This run uses the IHP SG13G2 PDK with a modified .lib file. The gates' delay, capacitance and power values were changed, so the results differ from those of the original IHP SG13G2. The other PDK files (.lef, .gds, wire RC) are unchanged.

<file path="src/rtl/fixed_pkg.sv">
// Fixed-point types and sequencing constants shared by the RS datapath blocks.
package fixed_pkg;

  typedef logic [15:0] uq8_8_t;

  // Number of cycles the engine is held in reset on every restart.
  localparam int RSW_RST_CYCLES = 2;

  typedef enum logic [2:0] {
    RESTART   = 3'd0,
    FILL      = 3'd1,
    SEED      = 3'd2,
    SEED_WAIT = 3'd3,
    STREAM    = 3'd4,
    WAIT      = 3'd5
  } rsw_state_t;

endpackage

</file>
<file path="src/rtl/price_window_buf.sv">
// N-deep price shift register: [0] oldest, [N-1] newest, with a fill count.
module price_window_buf
  import fixed_pkg::*;
#(
  parameter int N     = 14,
  parameter int CNT_W = $clog2(N + 1)
) (
  input  logic             i_clk,
  input  logic             i_rst,
  input  logic             clear,
  input  logic             load,
  input  logic [15:0]      din,
  output logic [15:0]      window [N],
  output logic [CNT_W-1:0] count,
  output logic             full
);

  assign full = (count == CNT_W'(N));

  // Count saturates at N so streaming shifts keep the window marked full.
  always_ff @(posedge i_clk or negedge i_rst) begin
    if (!i_rst) begin
      for (int i = 0; i < N; i++) window[i] <= '0;
      count <= '0;
    end else if (clear) begin
      for (int i = 0; i < N; i++) window[i] <= '0;
      count <= '0;
    end else if (load) begin
      for (int i = 0; i < N - 1; i++) window[i] <= window[i + 1];
      window[N-1] <= din;
      if (!full) count <= count + CNT_W'(1);
    end
  end

endmodule

</file>
<file path="src/rtl/rs_window_ctrl.sv">
// Window collector / sequencer in front of the Q8.8 RS engine.
// Optional engine watchdog enabled by defining RSW_WATCHDOG_EN.
module rs_window_ctrl
  import fixed_pkg::*;
#(
  parameter int N     = 14,
  parameter int SEQ_W = 16
`ifdef RSW_WATCHDOG_EN
  ,
  parameter int TIMEOUT = 64
`endif
) (
  input  logic             i_clk,
  input  logic             i_rst,
  input  logic             i_flush,
  input  logic [15:0]      i_price,
  input  logic             i_price_valid,
  output logic             o_price_ready,
  output logic [15:0]      o_prices [N],
  output logic             o_en,
  output logic [15:0]      o_curr_price,
  output logic             o_valid_price,
  output logic             o_eng_rst_n,
  input  logic [15:0]      i_rs_scaled,
  input  logic             i_rs_valid,
  output logic [15:0]      o_rs,
  output logic             o_rs_valid,
  output logic [SEQ_W-1:0] o_rs_seq,
  output logic             o_busy,
  output logic             o_err
);

  localparam int CNT_W     = $clog2(N + 1);
  localparam int RST_CNT_W = $clog2(RSW_RST_CYCLES + 1);

  rsw_state_t           state;
  rsw_state_t           state_nxt;
  logic [RST_CNT_W-1:0] rst_cnt;
  logic [CNT_W-1:0]     win_count;
  logic                 win_full;
  logic                 xfer;
  logic                 in_wait;
  logic                 rs_accept;
  logic                 restart_done;
  logic                 wd_timeout;

  assign o_price_ready = ((state == FILL) || (state == STREAM)) && !i_flush;
  assign xfer          = i_price_valid && o_price_ready;
  assign in_wait       = (state == SEED_WAIT) || (state == WAIT);
  assign rs_accept     = in_wait && i_rs_valid && !i_flush;
  assign restart_done  = (state == RESTART) && (rst_cnt == RST_CNT_W'(RSW_RST_CYCLES - 1));

  assign o_eng_rst_n = (state != RESTART);
  assign o_en        = (state == SEED) && win_full;
  assign o_busy      = !((state == FILL) || (state == STREAM));

  price_window_buf #(
    .N     (N),
    .CNT_W (CNT_W)
  ) u_window (
    .i_clk  (i_clk),
    .i_rst  (i_rst),
    .clear  (i_flush || wd_timeout),
    .load   (xfer),
    .din    (i_price),
    .window (o_prices),
    .count  (win_count),
    .full   (win_full)
  );

  // Flush and watchdog expiry override every other transition.
  always_comb begin
    state_nxt = state;
    if (i_flush || wd_timeout) begin
      state_nxt = RESTART;
    end else begin
      case (state)
        RESTART:   if (restart_done) state_nxt = FILL;
        FILL:      if (xfer && (win_count == CNT_W'(N - 1))) state_nxt = SEED;
        SEED:      state_nxt = SEED_WAIT;
        SEED_WAIT: if (i_rs_valid) state_nxt = STREAM;
        STREAM:    if (xfer) state_nxt = WAIT;
        WAIT:      if (i_rs_valid) state_nxt = STREAM;
        default:   state_nxt = RESTART;
      endcase
    end
  end

  always_ff @(posedge i_clk or negedge i_rst) begin
    if (!i_rst) begin
      state   <= RESTART;
      rst_cnt <= '0;
    end else begin
      state <= state_nxt;
      if (i_flush || wd_timeout || (state != RESTART)) rst_cnt <= '0;
      else rst_cnt <= rst_cnt + RST_CNT_W'(1);
    end
  end

  always_ff @(posedge i_clk or negedge i_rst) begin
    if (!i_rst) begin
      o_curr_price  <= '0;
      o_valid_price <= 1'b0;
    end else begin
      o_valid_price <= xfer && (state == STREAM);
      if (xfer && (state == STREAM)) o_curr_price <= i_price;
    end
  end

  // The seed result restarts numbering at 0; each streamed result advances it.
  always_ff @(posedge i_clk or negedge i_rst) begin
    if (!i_rst) begin
      o_rs       <= '0;
      o_rs_valid <= 1'b0;
      o_rs_seq   <= '0;
    end else begin
      o_rs_valid <= rs_accept;
      if (i_flush) begin
        o_rs_seq <= '0;
      end else if (rs_accept) begin
        o_rs     <= i_rs_scaled;
        o_rs_seq <= (state == SEED_WAIT) ? '0 : o_rs_seq + SEQ_W'(1);
      end
    end
  end

`ifdef RSW_WATCHDOG_EN
  localparam int WD_W = $clog2(TIMEOUT + 1);

  logic [WD_W-1:0] wd_cnt;

  assign wd_timeout = in_wait && !i_rs_valid && (wd_cnt == WD_W'(TIMEOUT - 1));

  always_ff @(posedge i_clk or negedge i_rst) begin
    if (!i_rst) begin
      wd_cnt <= '0;
      o_err  <= 1'b0;
    end else begin
      if (wd_timeout) o_err <= 1'b1;
      if (!in_wait || (state_nxt != state)) wd_cnt <= '0;
      else wd_cnt <= wd_cnt + WD_W'(1);
    end
  end
`else
  assign wd_timeout = 1'b0;
  assign o_err      = 1'b0;
`endif

endmodule
</file>
<file path="config.mk">
export PLATFORM = ihp-sg13g2
export DESIGN_NAME = rs_window_ctrl
export DESIGN_NICKNAME = d
export VERILOG_FILES = /design/src/rtl/fixed_pkg.sv /design/src/rtl/price_window_buf.sv /design/src/rtl/rs_window_ctrl.sv
export SDC_FILE = /design/constraint.sdc
export NUM_CORES = 1
export LEC_CHECK = 0
export ABC_AREA = 0
export BUFFER_PORTS_ARGS = -buffer_cell sg13g2_buf_2
export CAP_MARGIN = 0
export CORE_UTILIZATION = 45
export CTS_CLUSTER_DIAMETER = 40
export DETAILED_ROUTE_END_ITERATION = 8
export GPL_TIMING_DRIVEN = 0
export LIB_FILES = /design/modified/sg13g2_stdcell_typ_1p20V_25C.lib
export PLACE_DENSITY = 0.7
export REMOVE_ABC_BUFFERS = 1
export SLEW_MARGIN = 40
export SYNTH_ARGS = -nofsm -noshare
export SYNTH_HDL_FRONTEND = slang
export SYNTH_SLANG_ARGS = --single-unit
</file>
<file path="constraint.sdc">
create_clock -name i_clk -period 1.6 [get_ports i_clk]
set_clock_uncertainty 0.2 [all_clocks]
set_input_delay 0.08 -clock i_clk [delete_from_list [all_inputs] [get_ports i_clk]]
set_output_delay 0.08 -clock i_clk [all_outputs]
set_load 0.05 [all_outputs]
</file>
<file path="ihp-sg13g2_excerpts/config.mk">
# Excerpt of ihp-sg13g2/config.mk
# The design's config.mk overrides what is set with ?=.
export DONT_USE_CELLS += \
sg13g2_lgcp_1 \
sg13g2_sighold \
sg13g2_slgcp_1 \
sg13g2_dfrbp_2
export IO_PLACER_V ?= Metal2
export IO_PLACER_H ?= Metal3
export CORE_MARGIN ?= 17.5
export PLACE_DENSITY ?= 0.65
export MIN_ROUTING_LAYER    ?= Metal2
export MAX_ROUTING_LAYER    ?= Metal5
</file>
<file path="ihp-sg13g2_excerpts/tech.lef">
# Excerpt of ihp-sg13g2/lef/sg13g2_tech.lef
LAYER Metal2
  TYPE ROUTING ;
  DIRECTION VERTICAL ;
  PITCH 0.48 ;
  WIDTH 0.20 ;
END Metal2
LAYER Metal3
  TYPE ROUTING ;
  DIRECTION HORIZONTAL ;
  PITCH 0.42 ;
  WIDTH 0.20 ;
END Metal3
LAYER Metal4
  TYPE ROUTING ;
  DIRECTION VERTICAL ;
  PITCH 0.48 ;
  WIDTH 0.20 ;
END Metal4
LAYER Metal5
  TYPE ROUTING ;
  DIRECTION HORIZONTAL ;
  PITCH 0.42 ;
  WIDTH 0.20 ;
END Metal5
# Excerpt of ihp-sg13g2/lef/sg13g2_stdcell.lef
SITE CoreSite
  CLASS CORE ;
  SIZE 0.48 BY 3.78 ;
END CoreSite
</file>
<file path="ihp-sg13g2_excerpts/setRC.tcl">
# Excerpt of ihp-sg13g2/setRC.tcl
# kohm/um and pF/um, for estimates until the routed wires are extracted.
set_layer_rc -layer Metal2 -resistance 2.53519E-03 -capacitance 1.69121E-04
set_layer_rc -layer Metal3 -resistance 1.54329E-03 -capacitance 1.82832E-04
set_layer_rc -layer Metal4 -resistance 6.31424E-04 -capacitance 1.66454E-04
set_layer_rc -layer Metal5 -resistance 6.84051E-04 -capacitance 8.57431E-05
set_wire_rc -signal -resistance 2.07259E-03 -capacitance 1.73072E-04
set_wire_rc -clock -resistance 2.48603E-03 -capacitance 1.44812E-04
</file>
<file path="ihp-sg13g2_excerpts/modified/cells.lib">
/* modified .lib: these are not the original PDK's values */
/* An excerpt, not the whole library; the values are the modified ones that the flow read. Cells:
   for some kinds of gate, the type with the most total area after synthesis of the first run. It
   also covers part of the worst setup path after synthesis of the first run. Delay tables are given
   for some arcs of that path, cut to the rows and columns near its slews and loads. Of an arc's
   conditions, only those that set its delay on the path are kept. The other tables are samples, cut
   to their first index points. Other cells, attributes and tables are omitted. */
/* /design/modified/sg13g2_stdcell_typ_1p20V_25C.lib (modified) */
library (sg13g2_stdcell_typ_1p20V_25C) {
  delay_model : table_lookup;
  capacitive_load_unit (1,pf);
  leakage_power_unit : "1pW";
  time_unit : "1ns";
  voltage_unit : "1V";
  input_threshold_pct_fall : 50;
  input_threshold_pct_rise : 50;
  nom_voltage : 1.2;
  output_threshold_pct_fall : 50;
  output_threshold_pct_rise : 50;
  slew_lower_threshold_pct_fall : 20;
  slew_lower_threshold_pct_rise : 20;
  slew_upper_threshold_pct_fall : 80;
  slew_upper_threshold_pct_rise : 80;
  power_lut_template (POWER_7x7ds1) {
    variable_1 : input_transition_time;
    variable_2 : total_output_net_capacitance;
  }
  lu_table_template (TIMING_DELAY_7x7ds1) {
    variable_1 : input_net_transition;
    variable_2 : total_output_net_capacitance;
  }
  power_lut_template (passive_POWER_7x1ds1) {
    variable_1 : input_transition_time;
  }
  cell (sg13g2_a21oi_1) {
    area : 9.072;
    cell_leakage_power : 174.005;
    pin (Y) {
      direction : "output";
      function : "!((A1*A2)+B1)";
      timing () {
        related_pin : "A1";
        timing_sense : negative_unate;
        timing_type : combinational;
        cell_rise (TIMING_DELAY_7x7ds1) {
          index_1 ("0.0186, 0.0966, 0.174");
          index_2 ("0.001, 0.0234");
          values ( \
            "0.0333062, 0.126879", \
            "0.0515799, 0.149925", \
            "0.061583, 0.169301" \
          );
        }
      }
      internal_power () {
        related_pin : "B1";
        rise_power (POWER_7x7ds1) {
          index_1 ("0.0186, 0.0966");
          index_2 ("0.001, 0.0234, 0.039");
          values ( \
            "0.00127877, 0.00153391, 0.00151038", \
            "0.00124488, 0.00139201, 0.00141939" \
          );
        }
      }
    }
    pin (A1) {
      direction : "input";
      capacitance : 0.00304406;
    }
    pin (A2) {
      direction : "input";
      capacitance : 0.00307998;
    }
    pin (B1) {
      direction : "input";
      capacitance : 0.00290707;
    }
  }
  cell (sg13g2_and2_1) {
    area : 9.072;
    cell_leakage_power : 172.013;
    pin (X) {
      direction : "output";
      function : "(A*B)";
    }
    pin (A) {
      direction : "input";
      capacitance : 0.00223745;
    }
    pin (B) {
      direction : "input";
      capacitance : 0.00223179;
    }
  }
  cell (sg13g2_and3_2) {
    area : 12.7008;
    pin (X) {
      direction : "output";
      function : "(A*B*C)";
      timing () {
        related_pin : "C";
        timing_sense : positive_unate;
        timing_type : combinational;
        cell_rise (TIMING_DELAY_7x7ds1) {
          index_1 ("0.0966, 0.174");
          index_2 ("0.001, 0.0468, 0.078");
          values ( \
            "0.14263, 0.224682, 0.266587", \
            "0.163683, 0.246878, 0.288857" \
          );
        }
      }
    }
    pin (A) {
      direction : "input";
      capacitance : 0.00224792;
    }
    pin (B) {
      direction : "input";
      capacitance : 0.00222108;
    }
    pin (C) {
      direction : "input";
      capacitance : 0.0022245;
    }
  }
  cell (sg13g2_buf_16) {
    area : 45.36;
    pin (X) {
      direction : "output";
      function : "A";
      timing () {
        related_pin : "A";
        timing_sense : positive_unate;
        timing_type : combinational;
        cell_rise (TIMING_DELAY_7x7ds1) {
          index_1 ("0.0186, 0.0966, 0.174");
          index_2 ("0.001, 0.3744, 0.624");
          values ( \
            "0.0682829, 0.158529, 0.212284", \
            "0.114204, 0.205907, 0.259548", \
            "0.143992, 0.238154, 0.291557" \
          );
        }
      }
    }
    pin (A) {
      direction : "input";
      capacitance : 0.0214829;
    }
  }
  cell (sg13g2_buf_8) {
    area : 23.5872;
    cell_leakage_power : 872.789;
    pin (X) {
      direction : "output";
      function : "A";
    }
    pin (A) {
      direction : "input";
      capacitance : 0.0107929;
    }
  }
  cell (sg13g2_dfrbpq_1) {
    area : 48.9888;
    cell_leakage_power : 663.671;
    pin (Q) {
      direction : "output";
      function : "IQ";
      timing () {
        related_pin : "CLK";
        timing_sense : non_unate;
        timing_type : rising_edge;
        cell_rise (TIMING_DELAY_7x7ds1) {
          index_1 ("0.0186, 0.0966, 0.174");
          index_2 ("0.001, 0.0234");
          values ( \
            "0.132865, 0.188323", \
            "0.164801, 0.220747", \
            "0.186619, 0.242462" \
          );
        }
      }
    }
    pin (CLK) {
      direction : "input";
      capacitance : 0.00326822;
      internal_power () {
        rise_power (passive_POWER_7x1ds1) {
          index_1 ("0.0186, 0.0966");
          values ( \
            "0.00972118, 0.00938124" \
          );
        }
      }
    }
    pin (D) {
      direction : "input";
      capacitance : 0.00167515;
    }
    pin (RESET_B) {
      direction : "input";
      capacitance : 0.00600226;
    }
    ff (IQ,IQN) {
      clear : "RESET_B'";
      clocked_on : "CLK";
      next_state : "D";
    }
  }
  cell (sg13g2_inv_1) {
    area : 5.4432;
    cell_leakage_power : 91.3546;
    pin (Y) {
      direction : "output";
      function : "!(A)";
      timing () {
        related_pin : "A";
        timing_sense : negative_unate;
        timing_type : combinational;
        cell_rise (TIMING_DELAY_7x7ds1) {
          index_1 ("0.0186, 0.0966, 0.174");
          index_2 ("0.001, 0.0234, 0.039");
          values ( \
            "0.0259115, 0.10697, 0.161453", \
            "0.0501901, 0.160498, 0.217151", \
            "0.0623187, 0.202898, 0.266159" \
          );
        }
      }
    }
    pin (A) {
      direction : "input";
      capacitance : 0.00246601;
    }
  }
  cell (sg13g2_mux2_1) {
    area : 18.144;
    cell_leakage_power : 354.728;
    pin (X) {
      direction : "output";
      function : "(!S*A0)+(S*A1)";
      timing () {
        related_pin : "A0";
        timing_sense : positive_unate;
        timing_type : combinational;
        cell_rise (TIMING_DELAY_7x7ds1) {
          index_1 ("0.0186, 0.0966");
          index_2 ("0.001, 0.0234");
          values ( \
            "0.0692086, 0.131073", \
            "0.100319, 0.162475" \
          );
        }
      }
    }
    pin (A0) {
      direction : "input";
      capacitance : 0.00236347;
    }
    pin (A1) {
      direction : "input";
      capacitance : 0.00245192;
    }
    pin (S) {
      direction : "input";
      capacitance : 0.00429276;
    }
  }
  cell (sg13g2_nand2_1) {
    area : 7.2576;
    cell_leakage_power : 90.9951;
    pin (Y) {
      direction : "output";
      function : "!(A*B)";
      timing () {
        related_pin : "B";
        timing_sense : negative_unate;
        timing_type : combinational;
        cell_fall (TIMING_DELAY_7x7ds1) {
          index_1 ("0.0186, 0.0966, 0.174");
          index_2 ("0.001, 0.0234");
          values ( \
            "0.0319054, 0.116639", \
            "0.0543219, 0.150205", \
            "0.0673138, 0.178687" \
          );
        }
      }
      internal_power () {
        related_pin : "B";
        rise_power (POWER_7x7ds1) {
          index_1 ("0.0186, 0.0966");
          index_2 ("0.001, 0.0234, 0.039");
          values ( \
            "0.000939893, 0.00101098, 0.00099909", \
            "0.000866389, 0.000945391, 0.000947895" \
          );
        }
      }
    }
    pin (A) {
      direction : "input";
      capacitance : 0.00328996;
    }
    pin (B) {
      direction : "input";
      capacitance : 0.00339506;
    }
  }
  cell (sg13g2_nor3_1) {
    area : 9.072;
    cell_leakage_power : 179.709;
    pin (Y) {
      direction : "output";
      function : "!(A+B+C)";
      timing () {
        related_pin : "A";
        timing_sense : negative_unate;
        timing_type : combinational;
        cell_rise (TIMING_DELAY_7x7ds1) {
          index_1 ("0.0186, 0.0966, 0.174");
          index_2 ("0.001, 0.0234, 0.039");
          values ( \
            "0.0690899, 0.248042, 0.370928", \
            "0.092106, 0.272686, 0.395957", \
            "0.106084, 0.292215, 0.415679" \
          );
        }
      }
    }
    pin (A) {
      direction : "input";
      capacitance : 0.00343252;
    }
    pin (B) {
      direction : "input";
      capacitance : 0.00344538;
    }
    pin (C) {
      direction : "input";
      capacitance : 0.00330459;
    }
  }
  cell (sg13g2_o21ai_1) {
    area : 9.072;
    cell_leakage_power : 219.087;
    pin (Y) {
      direction : "output";
      function : "!((A1+A2)*B1)";
      timing () {
        related_pin : "A1";
        timing_sense : negative_unate;
        timing_type : combinational;
        cell_rise (TIMING_DELAY_7x7ds1) {
          index_1 ("0.0186, 0.0966");
          index_2 ("0.001, 0.0234, 0.039");
          values ( \
            "0.0641678, 0.214682, 0.317745", \
            "0.0915344, 0.245791, 0.349125" \
          );
        }
      }
    }
    pin (A1) {
      direction : "input";
      capacitance : 0.00374242;
    }
    pin (A2) {
      direction : "input";
      capacitance : 0.00370807;
    }
    pin (B1) {
      direction : "input";
      capacitance : 0.00356269;
    }
  }
  cell (sg13g2_or3_1) {
    area : 12.7008;
    cell_leakage_power : 137.773;
    pin (X) {
      direction : "output";
      function : "(A+B+C)";
      timing () {
        related_pin : "A";
        timing_sense : positive_unate;
        timing_type : combinational;
        cell_rise (TIMING_DELAY_7x7ds1) {
          index_1 ("0.0186, 0.0966");
          index_2 ("0.001, 0.0234, 0.039");
          values ( \
            "0.0729487, 0.149383, 0.198775", \
            "0.119149, 0.196029, 0.245376" \
          );
        }
      }
    }
    pin (A) {
      direction : "input";
      capacitance : 0.00293148;
    }
    pin (B) {
      direction : "input";
      capacitance : 0.00285622;
    }
    pin (C) {
      direction : "input";
      capacitance : 0.00271548;
    }
  }
  cell (sg13g2_tielo) {
    area : 7.2576;
    cell_leakage_power : 102.969;
    pin (L_LO) {
      direction : "output";
      function : "0";
    }
  }
  cell (sg13g2_xnor2_1) {
    area : 14.5152;
    cell_leakage_power : 336.947;
    pin (Y) {
      direction : "output";
      function : "!(A^B)";
    }
    pin (A) {
      direction : "input";
      capacitance : 0.0047223;
    }
    pin (B) {
      direction : "input";
      capacitance : 0.00427418;
    }
  }
  cell (sg13g2_xor2_1) {
    area : 14.5152;
    pin (X) {
      direction : "output";
      function : "(A^B)";
      timing () {
        related_pin : "B";
        timing_sense : positive_unate;
        timing_type : combinational;
        when : "!A";
        cell_rise (TIMING_DELAY_7x7ds1) {
          index_1 ("0.0186, 0.0966");
          index_2 ("0.001, 0.0234");
          values ( \
            "0.0501554, 0.136242", \
            "0.0711379, 0.15868" \
          );
        }
      }
    }
    pin (A) {
      direction : "input";
      capacitance : 0.00482603;
    }
    pin (B) {
      direction : "input";
      capacitance : 0.00431391;
    }
  }
}
</file>
The following results are with the modified .lib, not the original.
; Yosys cells after proc, flatten, opt, wreduce, memory -nomap -nowiden
; Cells that the tools add are included.
[totals]
register_bits = 283
latchBits = 0
mem_bits_rw = 0
romBits = 0
inputBits = 37
output_inout_bits = 279
word_cells = 75
memories = 0
[op_classes]
addsub = 3
mul = 0
n_div = 0
order_cmp = 0
eq_ne = 13
shifts = 0
n_mux = 15
bitwise = 1
n_reduce_logical = 21
[op_table]
columns = op, count
row1 = 2-to-1 mux 224 bit, 2
row2 = 2-to-1 mux 16 bit, 3
row3 = "adder 16 x 1 -> 16 bit, second input constant", 1
row4 = 2-to-1 mux 3 bit, 5
row5 = case mux 3 bit (5 select lines), 1
row6 = 2-to-1 mux 4 bit, 3
row7 = "equality test 4 bit, second input constant", 2
row8 = logical AND 1 bit, 8
row9 = "equality test 3 x 2 -> 1 bit, second input constant", 2
row10 = "equality test 3 bit, second input constant", 2
row11 = "inequality test 3 bit, second input constant", 2
row12 = "adder 4 x 1 -> 4 bit, second input constant", 1
row13 = AND reduction 2 bit, 2
row14 = AND reduction 4 bit, 1
row15 = nonzero test 2 bit, 2
row16 = "equality test 3 x 1 -> 1 bit, second input constant", 1
row17 = zero test 3 bit, 1
row18 = logical OR 1 bit, 3
row19 = "inequality test 3 x 1 -> 1 bit, second input constant", 1
row20 = "inequality test 3 x 2 -> 1 bit, second input constant", 1
row21 = nonzero test 3 bit, 1
row22 = "adder 2 x 1 -> 2 bit, second input constant", 1
row23 = "equality test 2 x 1 -> 1 bit, second input constant", 1
row24 = zero test 1 bit, 2
row25 = other kinds (4), 4

; Longest topological paths before layout
; Gate-level depths: netlist of the first run.
[depth]
ltp_word = 8
ltp_mapped = 8
mapped_depth_nobuf = 4

; By module
; Synthesis of the first run repeated with hierarchy kept, for this count alone.
[unflattened]
cells_unflattened = 1190
hier_area_um2 = 22600.1
[by_module_without_submodules]
columns = mod, instances, cells_each, area_per_inst_um2
row1 = price_window_buf, 1, 991, 18115.0
row2 = rs_window_ctrl, 1, 199, 4485.2

; Worst setup path after synthesis of the first run
; OpenSTA, ideal clock, no wires.
[synth_timing]
kind = register to register
startpoint = register state[2]
endpoint = register u_window.window[112] (netlist bit)
arrival_time_ns = 0.980
path_slack_ns = 0.316
path_stages_with_launch = 9
cell_sequence = dfrbpq_1 buf_8 xor2_1 and3_2 buf_16 buf_16 buf_8 nand2_1 a21oi_1
[synth_via]
elab_chain_cells = 5
[synth_lines]
columns = element, line_no
row1 = "start, declared", rs_window_ctrl.sv:36  ; rsw_state_t state;
row2 = "start signal, assigned", rs_window_ctrl.sv:94  ; state <= state_nxt;
row3 = equality test 3 x 1 -> 1 bit / equality test 3 bit (equally long branches), rs_window_ctrl.sv:47  ; assign o_price_ready = ((state == FILL) || (state == STREAM)) && !i_flush;
row4 = logical OR 1 bit (*), rs_window_ctrl.sv:47
row5 = logical AND 1 bit (*), rs_window_ctrl.sv:47
row6 = logical AND 1 bit (*), rs_window_ctrl.sv:48  ; assign xfer = i_price_valid && o_price_ready;
row7 = nonzero test 2 bit (no line) (*), --
row8 = "end signal, assigned by index", price_window_buf.sv:30  ; window[N-1] <= din;
row9 = "end, declared", price_window_buf.sv:13  ; output logic [15:0] window [N],
; Mark *: on every way between the ends. The rest lies on a longest branch, timed or not.
; A chain may end at the register's enable or synchronous reset.

; Worst setup path after layout of the first run
[layout_timing]
startpoint = input i_flush
endpoint = register u_window.window[117] (netlist bit)
[layout_via]
elab_chain_cells = 4
[layout_lines]
columns = element, line_no
row1 = "start, declared", rs_window_ctrl.sv:15  ; input logic i_flush,
row2 = zero test 1 bit, rs_window_ctrl.sv:47
row3 = logical AND 1 bit, rs_window_ctrl.sv:47
row4 = logical AND 1 bit, rs_window_ctrl.sv:48
row5 = nonzero test 2 bit (no line), --
; Several ways; a longest one is shown, not always the timed one.

; Cells and area after synthesis of the first run, for the excerpt's cell types
[synth_cell_usage]
columns = cell_type, count, total_area_um2
row1 = dfrbpq_1, 283, 13863.8
row2 = nand2_1, 397, 2881.3
row3 = a21oi_1, 175, 1587.6
row4 = buf_8, 30, 707.6
row5 = mux2_1, 39, 707.6
row6 = o21ai_1, 73, 662.3
row7 = buf_16, 3, 136.1
row8 = nor3_1, 11, 99.8
row9 = inv_1, 14, 76.2
row10 = and2_1, 7, 63.5
row11 = or3_1, 5, 63.5
row12 = xnor2_1, 3, 43.5
row13 = xor2_1, 2, 29.0
row14 = and3_2, 1, 12.7
row15 = tielo, 1, 7.3
row16 = other types (18), 182, 1808.9
row17 = all cells, 1226, 22750.7

; Cell delays on the worst setup path before layout of the first run
; OpenSTA, ideal clock, no wires.
[synth_path_start]
kind = register to register
launch_clk_at_ns = 0.0000
[synth_path_arcs]
columns = cell_type, pins, edge_in_out, in_slew_ns, output_load_pF, cell_delay_ns
row1 = dfrbpq_1, CLK->Q, rise->rise, 0.0000, 0.0110, 0.1499
row2 = buf_8, A->X, rise->rise, 0.0471, 0.0375, 0.1026
row3 = xor2_1, B->X, rise->rise, 0.0405, 0.0183, 0.1228
row4 = and3_2, C->X, rise->rise, 0.1191, 0.0218, 0.1862
row5 = buf_16, A->X, rise->rise, 0.0648, 0.0790, 0.1145
row6 = buf_16, A->X, rise->rise, 0.0430, 0.1097, 0.1091
row7 = buf_8, A->X, rise->rise, 0.0510, 0.0359, 0.1041
row8 = nand2_1, B->Y, rise->fall, 0.0398, 0.0031, 0.0461
row9 = a21oi_1, A1->Y, fall->rise, 0.0557, 0.0017, 0.0448
[synth_path_end]
arrival_time_ns = 0.9802
required_time_ns = 1.2958
path_slack_ns = 0.3157

The following results are with the modified .lib, not the original.
==> flow_summary.toml, run 1 <==
[global_routing]
grt_overflow = 0
grt_most_used_layer = "Metal2"
antenna_found_initial = 0
grt_max_degree = 17
gr-usage-metal3 = 0.152
grt_usage = 0.106
grt_use_metal2 = 0.285
grt_pass1_vias = 11021
grt_pass1_wl_mm = 84.0
grt_use_metal4 = 0.00350

[yosys]
yosysMostFrequentCell = "nand2_1"
avgSynthCellArea_sq_um = 18.6
synth.top_cell.area_share = 0.609
synthFlopType = "dfrbpq_1"
synth_common_cells = "nand2_1, dfrbpq_1, a21oi_1"
synthCells = 1226
synth_area_sq_mm = 0.0228
ys_seq_area_frac = 0.609
yosysTopAreaCell = "dfrbpq_1"
yosysWarnings = 1
post_synth_num_cell_types = 33
synth_area_leaders = "dfrbpq_1, nand2_1, a21oi_1"
ys_ff_latch = 283

[placed_design]
dpl_cell_area_sq_mm = 0.0255
place_inst = 1634
numPortBuffers = 314
pre_cts_slack_ps = -1280
dp_hpwl_mm = 39.0
gp_congestion = 0.543

[clock_network]
path_clk_slew_ps = 30
htree_num_levels = 4
numClockSinks = 283
cts_root_buf = "buf_8"
numCtsBuffers = 76
tritoncts = "done"
cts_buffer_depth = 3
clk_latency_ps = 550

[route]
ant_nets = 0
dr.pass1.iters = 6
routed-via-count = 11117
route.detailed.drc = 0
via_per_inst = 6.01
wl_per_cell_microns = 30.6
drt_iter0_markers = 595
routed_wl_mm = 56.5

[outcome]
status = "finished, violations left"
violations = "fanout limit"

[die]
die_h_microns = 260
core_area_sq_mm = 0.0500
die_area_sq_mm = 0.0675
taps = 0
initial_core_util = 0.455
ioPinCount = 316
row_count = 59
die_w_microns = 260

[timing]
drv_fanout = 1
fin_crit_ps = 1540
tns_ps = 0
maxSlewHeadroom = 0.857
timing.hold.ws_ps = 1.46
rsz0062_at_grt = "yes"
setup_viol = 0
fmax_mhz = 651
slew_violations = 0
hold_viol_final = 0
fin_ws_ps = 62.8
worstMarginPinSlew_ps = 357
post-route-period-util = 0.961

[power_and_ir_drop]
finalPower_mw = 21.2
p_leak_nw = 2280
powerDensity_mw_per_mm2 = 656
ir_drop_uv = 23100

[critical_path]
crit_buf_inv = 5
crit_required_ps = 1850
critPathArrivalTime_ps = 1780
critical_path_class = "in -> reg"
start_kind = "primary input"
crit_path_max_fanout = 6
slowest_delay_ps = 560
critical_path.top_delay_family = "buffers and inverters"
path_cells = "buf_2, buf_1, dlygate4sd3_1, buf_1, dlygate4sd3_1, a21oi_1"
cp-end-kind = "flop"
slowest_stage = "dlygate4sd3_1"

[cells_and_area]
fin_util = 0.646
fin_cells = 1849
ff_latch_area_sq_mm = 0.0139
drive_gt1_frac = 0.294
finalInstanceArea_sq_mm = 0.0323
nets = 1842
area_growth_syn_to_layout_pct = 42.0
antenna_cells = 0
fill_cells = 2323
multi_input_area_sq_mm = 0.00739

[worst_hold_path]
hold_path.class = "in -> async"

[run]
drv_cap = 0
-- sequential cells by signal, summed over array words and instances, names as in the netlist --
signal           flops
o_curr_price        16
rst_cnt              2
u_window.count       4
o_rs                16
o_rs_seq            16
o_valid_price        1
u_window.window    224
state                3
o_rs_valid           1
-- power by group --
group | internal, mW | total, mW | switching, mW
Combinational | 0.729 | 2.47 | 1.74
Clock | 5.95 | 9.56 | 3.60
Sequential | 8.96 | 9.16 | 0.207
-- metal layers --
layer   wire length (microns)  up-vias
Metal4                   2790        2
Metal1                      -     5503
Metal3                  22900      346
Metal2                  30900     5266
Metal5                      5        -
-- tightest hold or removal path, stage by stage --
cell	delay (ps)
buf_2	100
buf_1	200
buf_1	230
-- logic make-up after synthesis --
family,synth area share
multiplexers,0.0311
other,0.000319
buffers and inverters,0.0679
XOR/XNOR,0.00319
AO/OA/AOI/OAI,0.102
AND/OR/NAND/NOR,0.186
flip-flops,0.609
-- final timing paths --
check,startpoint,end,slack (ps),depth (start not counted)
min in group i_clk,u_window.window[176],u_window.window[192],50,2
setup / recovery,i_flush,u_window.window[117],60,6
hold reg to reg,u_window.window[176],u_window.window[192],50,2
max in group asynchronous,i_rst,u_window.window[27],140,6
setup reg to reg,state[2],u_window.window[12],80,9
hold / removal,i_rst,u_window.window[8],1,3
-- layout make-up --
class	count	share of cell area
clock buffer	109	0.132
tie	1	0.000225
sequential	283	0.429
inverter	14	0.00242
multi-input combinational	836	0.229
timing repair buffer	593	0.203
clock inverter	13	0.00393
-- layout by cell type, fill, tap and decap left out, types with 12 or more instances in the layout --
cell type	instances
a21oi_1	173
buf_1	109
buf_16	89
buf_2	348
buf_4	28
buf_8	47
dfrbpq_1	278
dlygate4sd3_1	81
inv_1	13
mux2_1	39
nand2_1	393
nand2b_1	65
nand3_1	13
nor2_1	12
o21ai_1	73
-- repair_timing --
action                                 CTS  global route
endpoints found under the hold margin  112             0
setup endpoints to repair              248           218
setup buffers                            4            11
cloned                                   0             0
hold buffers                            81             0
gates resized for setup                100           100
pin swaps                                2             7
Power figures use the tool's default switching activity.
==> run 2, diff against run 1 <==
Settings changed: CTS_BUF_LIST set to sg13g2_buf_4.
The following results are with the modified .lib, not the original.
==> flow_summary.toml, run 2 (synthesized netlist as in run 1, its figures left out) <==
[timing]
hold_viol_final = 1
drv_fanout = 1
tns_ps = 0
post-route-period-util = 0.961
fin_crit_ps = 1540
maxSlewHeadroom = 0.861
fin_ws_ps = 62.8
slew_violations = 0
fmax_mhz = 651
rsz0062_at_grt = "yes"
timing.hold.ws_ps = -12.5
worstMarginPinSlew_ps = 348
setup_viol = 0

[die]
initial_core_util = 0.455
row_count = 59
core_area_sq_mm = 0.0500
ioPinCount = 316
taps = 0
die_area_sq_mm = 0.0675
die_h_microns = 260
die_w_microns = 260

[cells_and_area]
top_register = "u_window.window"
area_growth_syn_to_layout_pct = 28.1
layout_common_cells = "nand2_1, buf_2, dfrbpq_1"
largest_reg_flops = 224
drive_gt1_frac = 0.282
nets = 1836
fill_cells = 2643
layout_commonest_cell = "nand2_1"
fin_util = 0.583
finalInstanceArea_sq_mm = 0.0291
antenna_cells = 0

[route]
dr.pass1.iters = 5
wl_per_cell_microns = 29.1
ant_nets = 0
drt_iter0_markers = 708
routed-via-count = 10921
via_per_inst = 5.93
route.detailed.drc = 0
routed_wl_mm = 53.7

[outcome]
status = "finished, violations left"
violations = "hold timing, fanout limit"

[critical_path]
critical_path_class = "reg -> reg"
critPathMostFrequentCell = "buf_8"
cp-end-kind = "flop"
slowest_stage = "dfrbpq_2"
path_cells = "buf_8, nor2_2, and3_2, buf_8, buf_8, buf_8, buf_8, buf_8, nand2_1, o21ai_1"
slowest_delay_ps = 190
start_kind = "flop"
crit_path_max_fanout = 8
crit_required_ps = 1860
critPathArrivalTime_ps = 1800

[placed_design]
dp_hpwl_mm = 39.0
pre_cts_slack_ps = -1280
dpl_cell_area_sq_mm = 0.0255
gp_congestion = 0.543
numPortBuffers = 314

[global_routing]
grt_overflow = 0
grt_pass1_wl_mm = 80.8
grt_pass1_vias = 10942
antenna_found_initial = 0
grt_max_degree = 17
grt_usage = 0.102

[power_and_ir_drop]
p_leak_nw = 2470
powerDensity_mw_per_mm2 = 521
ir_drop_uv = 8900

[worst_hold_path]
hold_path.class = "in -> async"

[clock_network]
numCtsBuffers = 76
htree_num_levels = 4
cts_root_buf = "buf_4"
cts_buffer_depth = 3
path_clk_slew_ps = 60
numClockSinks = 283
tritoncts = "done"
clk_latency_ps = 580

[run]
drv_cap = 0
## run 2: layout make-up
class,instances,area [sq um],share of cell area
flip-flops and latches,283,13900,0.476
multi-input cells,836,7360,0.252
repair buffers,587,6250,0.214
clock buffers,81,1180,0.0403
tie cells,1,7.26,0.000249
clock inverters,41,414,0.0142
inverters,14,78.0,0.00268
## run 2: report_power, final
part           switching [mW]  total (mW)  internal [mW]
Sequential              0.202        9.09           8.89
Clock                    2.30        3.72           1.41
Combinational            1.71        2.38          0.669
Total                    4.21        15.2           11.0
## run 2: through the flow
stage | cells | power (mW) | hold slack [ps]
2_1_floorplan | 1134 | 10.4 | -77.8
3_3_place_gp | 1448 | 11.2 | 26.4
3_5_place_dp | 1634 | 11.3 | 36.3
4_1_cts | 1840 | 15.1 | 11.7
5_1_grt | 1843 | 15.7 | 0.0277
6_report | 1843 | 15.2 | -12.5
## run 2: worst max-delay path, delay by kind of cell (launching register included)
family	cells	cell delay (ps)
AND/OR/NAND/NOR	3	330
AO/OA/AOI/OAI	1	60
flip-flops	1	190
buffers and inverters	6	650
## run 2: timing repair
action | CTS | global route
setup buffers | 2 | 3
gates resized for setup | 105 | 53
hold buffers | 83 | 0
pin swaps | 2 | 2
gates cloned | 0 | 0
hold endpoints to repair | 127 | 0
setup endpoints to repair | 251 | 181
## run 2: metal layers
layer / up-vias / wire length [microns] / track usage
Metal5: - / 0 / 0
Metal4: 0 / 2210 / 0.00235
Metal3: 265 / 22400 / 0.150
Metal2: 5170 / 29100 / 0.269
Metal1: 5486 / - / -
## run 2: worst paths after layout
kind | slack (ps) | endpoint | start | cells after the start
worst min-delay path | -10 | u_window.window[156] | i_rst | 3
worst min register to register | 30 | u_window.window[164] | u_window.window[148] | 2
min in group i_clk | 30 | u_window.window[164] | u_window.window[148] | 2
worst max-delay path | 60 | u_window.window[12] | state[1] | 10
worst max register to register | 60 | u_window.window[12] | state[1] | 10
max in group asynchronous | 70 | u_window.window[112] | i_rst | 6
==> run 3, diff against run 2 <==
Settings changed: BUFFER_PORTS_ARGS -buffer_cell sg13g2_buf_2 to -buffer_cell sg13g2_buf_4.
The following results are with the modified .lib, not the original.
==> flow_summary.toml, run 3 (synthesized netlist as in run 1, its figures left out) <==
[timing]
rsz0062_at_grt = "yes"
fmax_mhz = 651
fin_crit_ps = 1540
slew_violations = 0
hold_viol_final = 0
drv_fanout = 1
tns_ps = 0
post-route-period-util = 0.960
maxSlewHeadroom = 0.864
worstMarginPinSlew_ps = 342
setup_viol = 0

[critical_path]
crit_buf_inv = 3
crit_required_ps = 1860
path_cells = "buf_2, nand2b_2, nor3_1, nand2_2, buf_4, buf_4, mux2_1"
r2r-start = "state[2]"
slowest_stage = "dfrbpq_2"
timing.rr.end = "o_curr_price[9]"
ff2ff_setup_slack_ps = 60
rr_worst_depth = 7
critPathMostFrequentCell = "buf_4"
crit_path_max_fanout = 8
critical_path_class = "reg -> reg"
critical_path.top_delay_family = "buffers and inverters"
start_kind = "flop"
cp-end-kind = "flop"
critPathArrivalTime_ps = 1790
slowest_delay_ps = 180

[die]
die_w_microns = 260
taps = 0
core_area_sq_mm = 0.0500
die_area_sq_mm = 0.0675
ioPinCount = 316
row_count = 59
die_h_microns = 260
initial_core_util = 0.455

[cells_and_area]
nets = 1839
area_growth_syn_to_layout_pct = 35.5
layout_common_cells = "buf_4, nand2_1, dfrbpq_1"
top_register = "u_window.window"
antenna_cells = 0
layout_commonest_cell = "buf_4"
largest_reg_flops = 224
drive_gt1_frac = 0.280
finalInstanceArea_sq_mm = 0.0308

[route]
routed-via-count = 10817
drt_iter0_markers = 677
routed_wl_mm = 54.6
ant_nets = 0
via_per_inst = 5.87
route.detailed.drc = 0
wl_per_cell_microns = 29.7
dr.pass1.iters = 4

[clock_network]
path_clk_slew_ps = 70
tritoncts = "done"
cts_buffer_depth = 3
numCtsBuffers = 77
clk_latency_ps = 580
cts_root_buf = "buf_4"
numClockSinks = 283
htree_num_levels = 4

[global_routing]
grt_use_metal4 = 0.00261
antenna_found_initial = 1
grt_most_used_layer = "Metal2"
grt_use_metal2 = 0.275
grt_max_degree = 17
grt_overflow = 0
grt_pass1_wl_mm = 82.9
grt_pass1_vias = 11087
grt_usage = 0.105
gr-usage-metal3 = 0.154

[placed_design]
dp_hpwl_mm = 40.0
gp_congestion = 0.544
dpl_cell_area_sq_mm = 0.0272
numPortBuffers = 314

[power_and_ir_drop]
p_clk_frac = 0.233
power_frac_seq = 0.599
pwr-share-comb = 0.169
ir_drop_uv = 8560
swShare = 0.271
p_int_mw = 11.1
powerDensity_mw_per_mm2 = 494
p_leak_nw = 2350
switching_power_mw = 4.13

[worst_hold_path]
hp-start = "u_window.window[127]"
hold_path_depth = 2
hold_path.class = "reg -> reg"
min_to = "u_window.window[143]"

[run]
drv_cap = 0

[outcome]
status = "finished, violations left"
violations = "fanout limit"
==> run 3: how the worst max path moves through the flow <==
stage	start	endpoint	slack, ps	cells past startpoint
CTS	state[1]	u_window.window[102]	-7	10
finish	state[2]	o_curr_price[9]	60	7
floorplan	state[2]	u_window.count[3]	-2680	4
global route	state[1]	o_en	-60	3
detailed placement	i_flush	u_window.window[176]	-1790	16
global placement	i_flush	u_window.count[3]	-5680	5
==> run 3: layer usage <==
metal | vias to the layer above | part of all wire | wire length, microns
Metal1 | 5473 | - | -
Metal2 | 5113 | 0.55 | 30100
Metal3 | 231 | 0.42 | 22700
Metal4 | 0 | 0.034 | 1850
Metal5 | - | 0 | 0
==> run 3: repair_timing <==
item | 4_1_cts | 5_1_grt
hold buffers | 83 | 1
endpoints found under the setup margin | 273 | 164
resized for setup | 125 | 46
setup buffers | 4 | 3
hold endpoints to repair | 136 | 1
pin swaps | 2 | 2
==> run 3: worst register-to-register path, stage by stage, from the launching register on <==
cell and delay, ps:
dfrbpq_2 180, buf_2 170, nand2b_2 140, nor3_1 130
nand2_2 140, buf_4 180, buf_4 160, mux2_1 130
==> run 3: through the flow <==
| stage | power, mW | setup WS [ps] | cells | hold slack, ps | util |
|---|---|---|---|---|---|
| floorplan | 10.4 | -2680 | 1134 | -77.8 | - |
| global placement | 11.3 | -5680 | 1448 | 27.1 | 0.517 |
| detailed placement | 11.4 | -1790 | 1636 | 30.9 | 0.544 |
| CTS | 15.1 | -6.94 | 1839 | 1.53 | 0.611 |
| global route | 15.8 | -55.8 | 1842 | 22.1 | 0.617 |
| finish | 15.2 | 64.5 | 1842 | 10.3 | 0.617 |
==> run 3: layout make-up <==
type	count	area [sq um]
clock buffer	81	1180
clock inverter	38	299
fill	2524	19200
inverter	14	76.2
multi-input combinational	836	7360
sequential	283	13900
tie	1	7.26
timing repair buffer	589	8040
==> run 3: power by group through the flow <==
stage	clock (mW)	sequential, mW	combinational [mW]
after floorplan	0	9.83	0.554
final	3.54	9.12	2.57
after detailed placement	0	9.24	2.21
after global placement	0	9.30	1.98
after CTS	3.56	9.11	2.45
after global routing	3.90	9.14	2.74
